The PDK used here is ASAP7 with modified .lib files: the timing, capacitance and power values were changed, while the .lef, .gds and wire RC files are unchanged. All results below are for the modified .lib, and differ from what the original PDK gives.

File: src/rtl/wb_arbiter.sv
// Round-robin Wishbone arbiter. Each master holds the grant for one whole CYC,
// responses go back to the owner only, and a strobe watchdog ends hung transfers with ERR.
module wb_arbiter #(
    parameter int aw  = 16,
    parameter int dw  = 32,
    parameter int nm  = 4,
    parameter int tmo = 255
) (
    input  logic             CLK_I,
    input  logic             RST_I,
    input  logic [nm-1:0]    m_cyc_i,
    input  logic [nm-1:0]    m_stb_i,
    input  logic [nm-1:0]    m_we_i,
    input  logic [nm*aw-1:0] m_adr_i,
    input  logic [nm*dw-1:0] m_dat_i,
    input  logic [nm*4-1:0]  m_sel_i,
    input  logic [nm*4-1:0]  m_tag_i,
    output logic [nm-1:0]    m_ack_o,
    output logic [nm-1:0]    m_err_o,
    output logic [nm-1:0]    m_rty_o,
    output logic [dw-1:0]    m_dat_o,
    output logic [3:0]       m_tag_o,
    output logic             CYC_O,
    output logic             STB_O,
    output logic             WE_O,
    output logic [aw-1:0]    ADR_O,
    output logic [dw-1:0]    DAT_O,
    output logic [3:0]       SEL_O,
    output logic [3:0]       TAG_O,
    input  logic             ACK_I,
    input  logic             ERR_I,
    input  logic             RTY_I,
    input  logic [dw-1:0]    DAT_I,
    input  logic [3:0]       TAG_I,
    output logic [nm-1:0]    gnt_o
);

    localparam int              LW    = $clog2(nm);
    localparam int              WW    = (tmo > 0) ? $clog2(tmo + 1) : 1;
    localparam logic [LW:0]     NM_W  = (LW + 1)'(nm);
    localparam logic [WW-1:0]   TMO_W = WW'(tmo);
    localparam bit              WD_EN = (tmo != 0);

    typedef enum logic {IDLE, BUSY} state_t;

    state_t        state_q, state_d;
    logic [nm-1:0] gnt_q, gnt_d;
    logic [LW-1:0] last_q, last_d;
    logic [WW-1:0] wdog_q, wdog_d;

    logic [LW-1:0] ownerIdx;
    logic          ownerCyc;
    logic          ownerStb;
    logic          ownerWe;
    logic [aw-1:0] ownerAdr;
    logic [dw-1:0] ownerDat;
    logic [3:0]    ownerSel;
    logic [3:0]    ownerTag;
    logic          anyResp;
    logic          wdFire;
    logic [LW:0]   cand;
    logic          found;

    // The grant vector is one-hot or zero, so an OR-style mux leaves every field 0 with no owner.
    always_comb begin
        ownerIdx = '0;
        ownerCyc = 1'b0;
        ownerStb = 1'b0;
        ownerWe  = 1'b0;
        ownerAdr = '0;
        ownerDat = '0;
        ownerSel = '0;
        ownerTag = '0;
        for (int k = 0; k < nm; k++) begin
            if (gnt_q[k]) begin
                ownerIdx = LW'(k);
                ownerCyc = m_cyc_i[k];
                ownerStb = m_stb_i[k];
                ownerWe  = m_we_i[k];
                ownerAdr = m_adr_i[k*aw +: aw];
                ownerDat = m_dat_i[k*dw +: dw];
                ownerSel = m_sel_i[k*4 +: 4];
                ownerTag = m_tag_i[k*4 +: 4];
            end
        end
    end

    // A real slave response in the limit cycle takes precedence over the watchdog.
    assign anyResp = ACK_I | ERR_I | RTY_I;
    assign wdFire  = WD_EN && (wdog_q == TMO_W) && !anyResp;

    assign gnt_o   = gnt_q;
    assign CYC_O   = ownerCyc;
    assign STB_O   = ownerStb & ~wdFire;
    assign WE_O    = ownerWe;
    assign ADR_O   = ownerAdr;
    assign DAT_O   = ownerDat;
    assign SEL_O   = ownerSel;
    assign TAG_O   = ownerTag;

    assign m_ack_o = gnt_q & {nm{ACK_I}};
    assign m_err_o = gnt_q & {nm{ERR_I | wdFire}};
    assign m_rty_o = gnt_q & {nm{RTY_I}};
    assign m_dat_o = DAT_I;
    assign m_tag_o = TAG_I;

    always_comb begin
        state_d = state_q;
        gnt_d   = gnt_q;
        last_d  = last_q;
        cand    = '0;
        found   = 1'b0;
        case (state_q)
            IDLE: begin
                // Scan last+1, last+2, ... wrapping at nm; the first requester wins.
                for (int i = 1; i <= nm; i++) begin
                    cand = {1'b0, last_q} + (LW + 1)'(i);
                    if (cand >= NM_W) begin
                        cand = cand - NM_W;
                    end
                    if (!found && m_cyc_i[cand[LW-1:0]]) begin
                        found                = 1'b1;
                        gnt_d                = '0;
                        gnt_d[cand[LW-1:0]]  = 1'b1;
                    end
                end
                if (found) begin
                    state_d = BUSY;
                end
            end
            BUSY: begin
                if (!ownerCyc) begin
                    gnt_d   = '0;
                    last_d  = ownerIdx;
                    state_d = IDLE;
                end
            end
            default: state_d = IDLE;
        endcase
    end

    // Counts strobe cycles without a response and saturates at the limit.
    always_comb begin
        wdog_d = wdog_q;
        if ((state_q != BUSY) || !ownerCyc || !STB_O || anyResp) begin
            wdog_d = '0;
        end else if (WD_EN && (wdog_q != TMO_W)) begin
            wdog_d = wdog_q + WW'(1);
        end
    end

    always_ff @(posedge CLK_I or posedge RST_I) begin
        if (RST_I) begin
            state_q <= IDLE;
            gnt_q   <= '0;
            last_q  <= LW'(nm - 1);
            wdog_q  <= '0;
        end else begin
            state_q <= state_d;
            gnt_q   <= gnt_d;
            last_q  <= last_d;
            wdog_q  <= wdog_d;
        end
    end

endmodule

File: config.mk
export PLATFORM = asap7
export DESIGN_NAME = wb_arbiter
export DESIGN_NICKNAME = d
export VERILOG_FILES = /design/src/rtl/wb_arbiter.sv
export SDC_FILE = /design/constraint.sdc
export NUM_CORES = 1
export LEC_CHECK = 0
export BUFFER_PORTS_ARGS = -buffer_cell BUFx4_ASAP7_75t_R
export CORE_AREA = 1 1 12.5 12.7
export CORNER = WC
export CTS_CLUSTER_SIZE = 30
export DETAILED_ROUTE_END_ITERATION = 10
export DIE_AREA = 0 0 13.5 13.7
export PLACE_DENSITY = 0.76
export SYNTH_ARGS = -nofsm -noshare
export SYNTH_HDL_FRONTEND = slang
export SYNTH_SLANG_ARGS = --single-unit
export WC_NLDM_LIB_FILES = /design/modified/asap7sc7p5t_AO_RVT_SS_nldm_211120.lib /design/modified/asap7sc7p5t_INVBUF_RVT_SS_nldm_220122.lib /design/modified/asap7sc7p5t_OA_RVT_SS_nldm_211120.lib /design/modified/asap7sc7p5t_SIMPLE_RVT_SS_nldm_211120.lib /design/modified/asap7sc7p5t_SEQ_RVT_SS_nldm_220123.lib
File: constraint.sdc
# times in ps, capacitances in fF
create_clock -name CLK_I -period 810 [get_ports CLK_I]
set_input_delay 162 -clock CLK_I [delete_from_list [all_inputs] [get_ports CLK_I]]
set_output_delay 162 -clock CLK_I [all_outputs]
set_load 1 [all_outputs]
File: asap7_excerpts/config.mk
# From asap7/config.mk (excerpt)
# A value set with ?= is a default, which the design's own settings replace.
export DONT_USE_CELLS          = *x1p*_ASAP7* *xp*_ASAP7*
export DONT_USE_CELLS          += SDF* ICG*
export IO_PLACER_H             ?= M4
export IO_PLACER_V             ?= M5
export MIN_ROUTING_LAYER       ?= M2
export MIN_CLK_ROUTING_LAYER   ?= M4
export MAX_ROUTING_LAYER       ?= M7
File: asap7_excerpts/tech.lef
# From asap7/lef/asap7_tech_1x_201209.lef (excerpt)
LAYER M1
  TYPE ROUTING ;
  DIRECTION VERTICAL ;
  PITCH 0.036 ;
  WIDTH 0.018 ;
END M1
LAYER M2
  TYPE ROUTING ;
  DIRECTION HORIZONTAL ;
  WIDTH 0.018 ;
  PITCH 0.045 0.036 ;
END M2
LAYER M3
  TYPE ROUTING ;
  DIRECTION VERTICAL ;
  PITCH 0.036 ;
  WIDTH 0.018 ;
END M3
LAYER M4
  TYPE ROUTING ;
  DIRECTION HORIZONTAL ;
  PITCH 0.048 ;
  WIDTH 0.024 ;
END M4
LAYER M5
  TYPE ROUTING ;
  DIRECTION VERTICAL ;
  PITCH 0.048 ;
  WIDTH 0.024 ;
END M5
LAYER M6
  TYPE ROUTING ;
  DIRECTION HORIZONTAL ;
  PITCH 0.064 ;
  WIDTH 0.032 ;
END M6
LAYER M7
  TYPE ROUTING ;
  DIRECTION VERTICAL ;
  PITCH 0.064 ;
  WIDTH 0.032 ;
  TYPE ROUTING ;
  DIRECTION VERTICAL ;
END M7
# From asap7/lef/asap7sc7p5t_28_R_1x_220121a.lef (excerpt)
SITE asap7sc7p5t
  CLASS CORE ;
  SIZE 0.054 BY 0.270 ;
END asap7sc7p5t
File: asap7_excerpts/setRC.tcl
# From asap7/setRC.tcl (excerpt)
# kohm/um and fF/um, for estimates until the routed wires are extracted.
set_layer_rc -layer M2 -resistance 4.62311E-02 -capacitance 1.84542E-01
set_layer_rc -layer M3 -resistance 3.63251E-02 -capacitance 1.53955E-01
set_layer_rc -layer M4 -resistance 2.03083E-02 -capacitance 1.89434E-01
set_layer_rc -layer M5 -resistance 1.93005E-02 -capacitance 1.71593E-01
set_layer_rc -layer M6 -resistance 1.18619E-02 -capacitance 1.76146E-01
set_layer_rc -layer M7 -resistance 1.25311E-02 -capacitance 1.47030E-01
set_wire_rc -signal -resistance 3.23151E-02 -capacitance 1.73323E-01
set_wire_rc -clock -resistance 5.13971E-02 -capacitance 1.44549E-01
File: asap7_excerpts/modified/cells.lib
/* modified .lib (not the original values) */
/* Excerpt of the modified library that the flow read. It holds, for a selection of cell families,
   the type with the most instances after synthesis. It also covers part of the worst setup path
   after layout. Delay tables are given for some arcs of that path, cut to the rows and columns near
   its slews and loads. Further tables are examples, with their first few index points only. All
   files have the units and conditions of the first. Everything else is left out. */
/* /design/modified/asap7sc7p5t_AO_RVT_SS_nldm_211120.lib (modified) */
library (asap7sc7p5t_AO_RVT_SS_nldm_211120) {
  delay_model : table_lookup;
  capacitive_load_unit (1,ff);
  leakage_power_unit : "1pW";
  time_unit : "1ps";
  voltage_unit : "1V";
  input_threshold_pct_fall : 50;
  input_threshold_pct_rise : 50;
  nom_voltage : 0.63;
  output_threshold_pct_fall : 50;
  output_threshold_pct_rise : 50;
  slew_lower_threshold_pct_fall : 10;
  slew_lower_threshold_pct_rise : 10;
  slew_upper_threshold_pct_fall : 90;
  slew_upper_threshold_pct_rise : 90;
  lu_table_template (delay_template_7x7_x1) {
    variable_1 : input_net_transition;
    variable_2 : total_output_net_capacitance;
  }
  power_lut_template (power_template_7x7_x1) {
    variable_1 : input_transition_time;
    variable_2 : total_output_net_capacitance;
  }
  cell (AO21x1_ASAP7_75t_R) {
    area : 0.08748;
    leakage_power () {
      value : 1707.26;
    }
    pin (Y) {
      direction : output;
      function : "(A1 * A2) + (B)";
      timing () {
        related_pin : "A2";
        timing_sense : positive_unate;
        timing_type : combinational;
        cell_rise (delay_template_7x7_x1) {
          index_1 ("160, 320");
          index_2 ("0.72, 1.44, 2.88");
          values ( \
            "42.5165, 46.9354, 54.8177", \
            "54.0711, 58.9345, 67.0296" \
          );
        }
      }
      internal_power () {
        related_pin : "B";
        when : "(!A1 * !A2)";
        rise_power (power_template_7x7_x1) {
          index_1 ("5, 10, 20");
          index_2 ("0.72, 1.44");
          values ( \
            "0.0701823, 0.0724846", \
            "0.0681493, 0.0705407", \
            "0.0644116, 0.0665275" \
          );
        }
      }
    }
    pin (A1) {
      direction : input;
      capacitance : 0.591682;
    }
    pin (A2) {
      direction : input;
      capacitance : 0.60749;
    }
    pin (B) {
      direction : input;
      capacitance : 0.608512;
    }
  }
}
/* /design/modified/asap7sc7p5t_INVBUF_RVT_SS_nldm_220122.lib (modified) */
library (asap7sc7p5t_INVBUF_RVT_SS_nldm_211120) {
  lu_table_template (delay_template_7x7_x1) {
    variable_1 : input_net_transition;
    variable_2 : total_output_net_capacitance;
  }
  cell (BUFx2_ASAP7_75t_R) {
    area : 0.0729;
    leakage_power () {
      value : 1942.48;
    }
    pin (Y) {
      direction : output;
      function : "A";
    }
    pin (A) {
      direction : input;
      capacitance : 0.410265;
    }
  }
  cell (BUFx4_ASAP7_75t_R) {
    area : 0.10206;
    pin (Y) {
      direction : output;
      function : "A";
      timing () {
        related_pin : "A";
        timing_sense : positive_unate;
        timing_type : combinational;
        cell_rise (delay_template_7x7_x1) {
          index_1 ("10, 20");
          index_2 ("2.88, 5.76");
          values ( \
            "29.2518, 34.2253", \
            "32.2687, 37.2306" \
          );
        }
      }
    }
    pin (A) {
      direction : input;
      capacitance : 0.414222;
    }
  }
  cell (INVx1_ASAP7_75t_R) {
    area : 0.04374;
    leakage_power () {
      value : 664.729;
    }
    pin (Y) {
      direction : output;
      function : "!A";
      timing () {
        related_pin : "A";
        timing_sense : negative_unate;
        timing_type : combinational;
        cell_rise (delay_template_7x7_x1) {
          index_1 ("5, 10, 20");
          index_2 ("0.72, 1.44");
          values ( \
            "14.606, 21.4963", \
            "17.2071, 24.1449", \
            "22.3587, 29.4423" \
          );
        }
      }
    }
    pin (A) {
      direction : input;
      capacitance : 0.54404;
    }
  }
}
/* /design/modified/asap7sc7p5t_OA_RVT_SS_nldm_211120.lib (modified) */
library (asap7sc7p5t_OA_RVT_SS_nldm_211120) {
  lu_table_template (delay_template_7x7_x1) {
    variable_1 : input_net_transition;
    variable_2 : total_output_net_capacitance;
  }
  power_lut_template (power_template_7x7_x1) {
    variable_1 : input_transition_time;
    variable_2 : total_output_net_capacitance;
  }
  cell (OA21x2_ASAP7_75t_R) {
    area : 0.10206;
    leakage_power () {
      value : 2345.94;
    }
    pin (Y) {
      direction : output;
      function : "(A1 * B) + (A2 * B)";
      timing () {
        related_pin : "A1";
        timing_sense : positive_unate;
        timing_type : combinational;
        cell_rise (delay_template_7x7_x1) {
          index_1 ("5, 10, 20");
          index_2 ("1.44, 2.88");
          values ( \
            "41.9742, 50.0393", \
            "44.1025, 52.1787", \
            "48.9012, 56.9388" \
          );
        }
      }
      internal_power () {
        related_pin : "B";
        when : "(!A1 * A2)";
        rise_power (power_template_7x7_x1) {
          index_1 ("5, 10, 20");
          index_2 ("1.44, 2.88");
          values ( \
            "0.0936047, 0.0977167", \
            "0.092295, 0.0962622", \
            "0.090083, 0.0936754" \
          );
        }
      }
    }
    pin (A1) {
      direction : input;
      capacitance : 0.482225;
    }
    pin (A2) {
      direction : input;
      capacitance : 0.510349;
    }
    pin (B) {
      direction : input;
      capacitance : 0.499712;
    }
  }
}
/* /design/modified/asap7sc7p5t_SIMPLE_RVT_SS_nldm_211120.lib (modified) */
library (asap7sc7p5t_SIMPLE_RVT_SS_nldm_211120) {
  lu_table_template (delay_template_7x7_x1) {
    variable_1 : input_net_transition;
    variable_2 : total_output_net_capacitance;
  }
  cell (AND2x2_ASAP7_75t_R) {
    area : 0.08748;
    leakage_power () {
      value : 3613.54;
    }
    pin (Y) {
      direction : output;
      function : "(A * B)";
    }
    pin (A) {
      direction : input;
      capacitance : 0.362472;
    }
    pin (B) {
      direction : input;
      capacitance : 0.397214;
    }
  }
  cell (AND4x1_ASAP7_75t_R) {
    area : 0.10206;
    pin (Y) {
      direction : output;
      function : "(A * B * C * D)";
      timing () {
        related_pin : "A";
        timing_sense : positive_unate;
        timing_type : combinational;
        cell_rise (delay_template_7x7_x1) {
          index_1 ("160, 320");
          index_2 ("0.72, 1.44, 2.88");
          values ( \
            "82.412, 90.1157, 102.991", \
            "106.467, 114.587, 127.891" \
          );
        }
      }
    }
    pin (A) {
      direction : input;
      capacitance : 0.447979;
    }
    pin (B) {
      direction : input;
      capacitance : 0.413862;
    }
    pin (C) {
      direction : input;
      capacitance : 0.41092;
    }
    pin (D) {
      direction : input;
      capacitance : 0.42645;
    }
  }
  cell (NAND2x1_ASAP7_75t_R) {
    area : 0.08748;
    leakage_power () {
      value : 1193.28;
    }
    pin (Y) {
      direction : output;
      function : "(!A) + (!B)";
      timing () {
        related_pin : "A";
        timing_sense : negative_unate;
        timing_type : combinational;
        cell_rise (delay_template_7x7_x1) {
          index_1 ("5, 10");
          index_2 ("0.72, 1.44, 2.88");
          values ( \
            "22.1914, 29.228, 43.0047", \
            "24.629, 31.726, 45.5599" \
          );
        }
      }
    }
    pin (A) {
      direction : input;
      capacitance : 0.832409;
    }
    pin (B) {
      direction : input;
      capacitance : 0.832;
    }
  }
  cell (NOR2x1_ASAP7_75t_R) {
    area : 0.08748;
    leakage_power () {
      value : 1271.38;
    }
    pin (Y) {
      direction : output;
      function : "(!A * !B)";
      timing () {
        related_pin : "A";
        timing_sense : negative_unate;
        timing_type : combinational;
        cell_rise (delay_template_7x7_x1) {
          index_1 ("5, 10");
          index_2 ("0.72, 1.44");
          values ( \
            "11.2952, 15.0618", \
            "12.6172, 16.4117" \
          );
        }
      }
    }
    pin (A) {
      direction : input;
      capacitance : 1.08124;
    }
    pin (B) {
      direction : input;
      capacitance : 1.099;
    }
  }
  cell (OR3x1_ASAP7_75t_R) {
    area : 0.08748;
    leakage_power () {
      value : 1622.35;
    }
    pin (Y) {
      direction : output;
      function : "(A) + (B) + (C)";
      timing () {
        related_pin : "A";
        timing_sense : positive_unate;
        timing_type : combinational;
        cell_rise (delay_template_7x7_x1) {
          index_1 ("5, 10, 20");
          index_2 ("0.72, 1.44");
          values ( \
            "22.7159, 28.4707", \
            "24.7753, 30.5583", \
            "28.8822, 34.6345" \
          );
        }
      }
    }
    pin (A) {
      direction : input;
      capacitance : 0.549179;
    }
    pin (B) {
      direction : input;
      capacitance : 0.510903;
    }
    pin (C) {
      direction : input;
      capacitance : 0.511424;
    }
  }
  cell (TIEHIx1_ASAP7_75t_R) {
    area : 0.04374;
    leakage_power () {
      value : 1.16238;
    }
    pin (H) {
      direction : output;
      function : "1";
    }
  }
  cell (XOR2x2_ASAP7_75t_R) {
    area : 0.16038;
    leakage_power () {
      value : 3126.95;
    }
    pin (Y) {
      direction : output;
      function : "(A * !B) + (!A * B)";
      timing () {
        related_pin : "A";
        timing_sense : positive_unate;
        timing_type : combinational;
        when : "!B";
        cell_rise (delay_template_7x7_x1) {
          index_1 ("5, 10");
          index_2 ("1.44, 2.88, 5.76");
          values ( \
            "41.7916, 49.5161, 62.8255", \
            "43.6344, 51.3424, 64.6423" \
          );
        }
      }
    }
    pin (A) {
      direction : input;
      capacitance : 0.906563;
    }
    pin (B) {
      direction : input;
      capacitance : 0.964237;
    }
  }
}
/* /design/modified/asap7sc7p5t_SEQ_RVT_SS_nldm_220123.lib (modified) */
library (asap7sc7p5t_SEQ_RVT_SS_nldm_220123) {
  lu_table_template (delay_template_7x7) {
    variable_1 : input_net_transition;
    variable_2 : total_output_net_capacitance;
  }
  power_lut_template (passive_power_template_7x1) {
    variable_1 : input_transition_time;
  }
  cell (DFFASRHQNx1_ASAP7_75t_R) {
    area : 0.37908;
    leakage_power () {
      value : 7167.86;
    }
    pin (QN) {
      direction : output;
      function : "IQN";
      timing () {
        related_pin : "CLK";
        timing_sense : non_unate;
        timing_type : rising_edge;
        cell_rise (delay_template_7x7) {
          index_1 ("20, 40");
          index_2 ("0.72, 1.44, 2.88, 5.76");
          values ( \
            "85.02, 93.5809, 107.735, 131.165", \
            "92.3096, 100.849, 115, 138.438" \
          );
        }
      }
    }
    pin (CLK) {
      direction : input;
      capacitance : 0.47738;
      internal_power () {
        when : "(!D * !RESETN * !SETN * !QN)";
        rise_power (passive_power_template_7x1) {
          index_1 ("5, 10, 20");
          values ( \
            "0.212268, 0.210696, 0.208206" \
          );
        }
      }
    }
    pin (D) {
      direction : input;
      capacitance : 0.580592;
    }
    pin (RESETN) {
      direction : input;
      capacitance : 0.774428;
    }
    pin (SETN) {
      direction : input;
      capacitance : 1.12905;
    }
    ff (IQN,IQNN) {
      clear : "!SETN";
      clocked_on : "CLK";
      next_state : "!D";
      preset : "!RESETN";
    }
  }
}
# results with the modified .lib
**Cells and area after synthesis, for the excerpt's cell types**

Instances and area:

| library cell | count | area (µm²) |
|---|---|---|
| BUFx2 | 77 | 5.613 |
| AO21x1 | 69 | 6.036 |
| OA21x2 | 65 | 6.634 |
| AND2x2 | 19 | 1.662 |
| DFFASRHQNx1 | 15 | 5.686 |
| INVx1 | 14 | 0.612 |
| NOR2x1 | 13 | 1.137 |
| OR3x1 | 8 | 0.700 |
| AND4x1 | 4 | 0.408 |
| NAND2x1 | 4 | 0.350 |
| XOR2x2 | 3 | 0.481 |
| TIEHIx1 | 1 | 0.044 |
| other types (16) | 104 | 13.720 |
| all cells | 396 | 43.084 |

**Worst setup path after layout, arc by arc**

Loads are pin plus wire capacitance. Wire resistance can move a delay away from a plain table lookup.

- Kind: register -> output
- Clock arrival at the launching flip-flop: 57.6 ps

Arc by arc:

| library cell | arc | edge in and out | wire delay to the input (ps) | input transition (ps) | output load (fF) | cell delay (ps) | output arrival (ps) |
|---|---|---|---|---|---|---|---|
| DFFASRHQNx1 | CLK -> QN | rise -> rise | 0.0 | 23.7 | 2.60 | 106.2 | 163.8 |
| BUFx3 | A -> Y | rise -> rise | 0.1 | 61.6 | 42.61 | 98.6 | 262.5 |
| AND4x1 | A -> Y | rise -> rise | 6.6 | 191.0 | 0.94 | 89.4 | 358.6 |
| BUFx3 | A -> Y | rise -> rise | 0.0 | 33.7 | 46.18 | 76.3 | 435.0 |
| AO21x1 | A2 -> Y | rise -> rise | 55.1 | 263.7 | 0.58 | 49.1 | 539.1 |
| BUFx4 | A -> Y | rise -> rise | 0.0 | 17.8 | 1.45 | 29.1 | 568.3 |

- Data arrival time: 568.4 ps
- Required time: 648.0 ps
- Path slack: 79.6 ps

# results with the modified .lib
==> summary.log <==
qor: timing.post_layout_minimum_cycle_time 730 ps
qor: timing.final-hold-violation-count 0
qor: drt.detail_route.first_pass.iterations 4
qor: setup_path.slowest_stage DFFASRHQNx1_ASAP7_75t_R
qor: timing.maxSlewHeadroom 17.5%
qor: setup_path.critical_path_launch_point_type flop
qor: drt.route.layer.m2.wl 617 µm
qor: finish.finalNetCount 933
qor: setup_path.crit_path_capture_type primary output
qor: setup_path.list_of_cells_traversed_by_the_critical_path BUFx3 -> AND4x1 -> BUFx3 -> AO21x1 -> BUFx4
qor: setup_path.crit-reg2reg-capture wdog_q[3]
qor: power.power_density 4590 mW/mm²
qor: cts.cts_tree built
qor: synthesis.synth-seq-cells 15
qor: drt.route.m3.wl 813 µm
qor: finish.fillerInstances 703
qor: timing.finalWorstSetupSlack 79.6 ps
qor: cts.clock_tree.htree_level_count 1
qor: die.io-pin-count 388
qor: global_route.globalRouteOverflowTotal 0
qor: synthesis.synth.lib_cells_used.distinct 28
qor: cts.postCtsResizedCells 0
qor: drt.routed-via-count 5584
qor: timing.finalSetupViolCount 0
qor: drt.drt_iter0_markers 221
qor: drt.m4_length 329 µm
qor: worst_hold_path.hp-start gnt_o[0]
qor: setup_path.cp_data_arrival_time 568 ps
qor: setup_path.critPathMaxStageDelay 106 ps
qor: setup_path.crit-reg2reg-launch gnt_o[3]
qor: worst_hold_path.path_type_of_the_worst_min_delay_path flop to flop
qor: worst_hold_path.worst_hold_end gnt_o[0]
qor: finish.most_frequent_standard_cell_in_the_layout_excluding_fill_and_tap_cells BUFx4_ASAP7_75t_R
qor: outcome.run_status completed
qor: timing.timing_max_transition_violations_final 0
qor: cts.cts.clk_slew.worst_paths 24 ps
qor: power.vdd_ir_drop_max 1.44 mV
qor: timing.rsz0062_at_grt false
qor: timing.tightestPinTransition 264 ps
qor: cts.numCtsBuffers 3
qor: cts.postCtsSetupRepairBufs 0
qor: placement.gp_congestion 0.609
qor: finish.final_layout_size_suffix_gt1_share 65.5%
qor: global_route.grt_first_pass_wirelength 2860 µm
qor: timing.achievable-frequency 1370 MHz
qor: setup_path.cp_common_cell BUFx3_ASAP7_75t_R
qor: cts.postCtsHoldBufs 0
qor: synthesis.share_of_synthesized_area_occupied_by_flip_flops_and_latches 13.2%
qor: die.num_rows 43
qor: cts.root_buffer BUFx4_ASAP7_75t_R
qor: power.overall_power 0.337 mW
qor: finish.final-seq-area 5.69 µm²
qor: die.fp.dieArea 185 µm²
qor: setup_path.timing.setup.critical_path_class flop to primary output
qor: global_route.grt_max_degree 65
qor: setup_path.critPathTopFamily buffers and inverters
qor: die.core_area 133 µm²
qor: global_route.grt_pass1_vias 5020
qor: run.maxCapViolCount 0
qor: cts.clkLatencyLatePin 58 ps
qor: setup_path.number_of_cell_instances_on_the_worst_register_to_register_path 6
qor: synthesis.synth-main-ff-cell DFFASRHQNx1_ASAP7_75t_R
qor: timing.timing.setup.tns 0 ps
qor: drt.vias_per_cell 7.54
qor: worst_hold_path.min_delay_path_depth 2
qor: timing.fin_worst_hold_slack 123 ps
qor: drt.route.detailed.drc 0
qor: setup_path.cp_buf_inv_count 3
qor: finish.n_antenna_cell 0
qor: cts.cts_buffer_depth 2
qor: finish.layout-area-overhead-vs-synth 70.5%
qor: placement.hpwlAfterDp 1640 µm
qor: drt.route.antenna.remaining_nets 0
qor: setup_path.required 648 ps
qor: synthesis.yosys_warn_count 1
qor: die.floorplan.initialDensity 32.4%
qor: timing.fin_clk_skew 2.84 ps
qor: placement.buffer_ports.inserted 315
qor: drt.routed_wire_length_per_instance 2.69 µm
qor: setup_path.critPathMaxFanout 64
qor: synthesis.synth_area_per_cell 0.109 µm²
qor: setup_path.worst-r2r-setup-slack 233 ps
qor: synthesis.post_synthesis_cells 396
qor: placement.place_worst_setup_slack 159 ps
qor: die.die_width 13.5 µm
qor: cts.cts.sinks 15
qor: global_route.grt_usage 12.1%
qor: finish.multiInputGateArea 30.6 µm²
qor: power.p_leak 1070 nW
qor: synthesis.asyncSetResetFlopFracSynth 100%
qor: synthesis.mappedNetlistArea 43.1 µm²
qor: finish.most-common-layout-cells 318 x BUFx4_ASAP7_75t_R, 69 x AO21x1_ASAP7_75t_R, 65 x OA21x2_ASAP7_75t_R, 57 x AO221x1_ASAP7_75t_R, 19 x AND2x2_ASAP7_75t_R
qor: die.floorplan.die.height 13.7 µm
qor: drt.finalWirelength 2000 µm
qor: timing.period_share 90.2%
-- worst max-delay path by stage --
stage,start,to,slack (ps),cells past startpoint
after detailed placement,gnt_o[3],DAT_O[11],159,5
after floorplan,ACK_I,wdog_q[3],262,8
after global routing,gnt_o[3],ADR_O[4],65,5
final,gnt_o[3],DAT_O[30],80,5
after CTS,gnt_o[3],DAT_O[11],91,5
after global placement,gnt_o[3],DAT_O[11],164,5
-- worst reg2reg max path, stage delays in order, from the launching register on --
cell                     delay, ps
DFFASRHQNx1_ASAP7_75t_R        106
BUFx3_ASAP7_75t_R               99
OR2x2_ASAP7_75t_R               85
OA31x2_ASAP7_75t_R              58
OA31x2_ASAP7_75t_R              63
OA211x2_ASAP7_75t_R             81
AND3x1_ASAP7_75t_R              54
-- metrics by stage --
stage / utilization (%) / cell area, µm² / std cells
after floorplan: - / 43.7 / 410
after global placement: 55.0 / 73.1 / 737
after detailed placement: 55.0 / 73.1 / 737
after CTS: 55.3 / 73.5 / 741
after global routing: 55.3 / 73.5 / 741
final: 55.3 / 73.5 / 741
-- layout make-up --
cell class              instances  area share, %
well taps                      86           3.41
tie cells                      15          0.893
flip-flops and latches         15           7.74
clock buffers                   4          0.536
inverters                      15           1.01
multi-input cells             283           41.6
repair buffers                323           44.8
-- flip-flops by register name, indices dropped and copies added, names as in the netlist --
register	count
gnt_o	4
state_q	1
last_q	2
wdog_q	8
-- routing by layer --
layer	part of all wire (%)	track usage (%)
M7	0	0
M6	0.60	0.771
M5	11	7.61
M4	16	6.42
M3	41	21.3
M2	31	24.5
-- cells by family after synthesis --
logic type	count (synthesis)	synth area share, %
buf+inv	97	15.7
compound gates	213	55.7
xor+xnor	3	1.12
simple gates	67	14.1
other cells	1	0.102
flops	15	13.2
-- synthesized netlist by cell type (all sizes together), types with 5 or more instances --
library cell	instances	area, µm²
OA21	65	6.63
BUF	82	6.11
OR3	8	0.700
DFFASRHQN	15	5.69
AO32	7	0.816
OR2	5	0.437
NOR2	13	1.14
AND3	8	0.700
AO221	57	8.31
AO21	69	6.04
INV	15	0.671
AND2	19	1.66
-- report_power, final --
group          total (mW)  internal, mW  switching [mW]
combinational       0.300         0.175           0.124
clock              0.0111       0.00567         0.00542
sequential         0.0261        0.0183         0.00775
total               0.337         0.199           0.137
(Power assumes the default switching activity.)
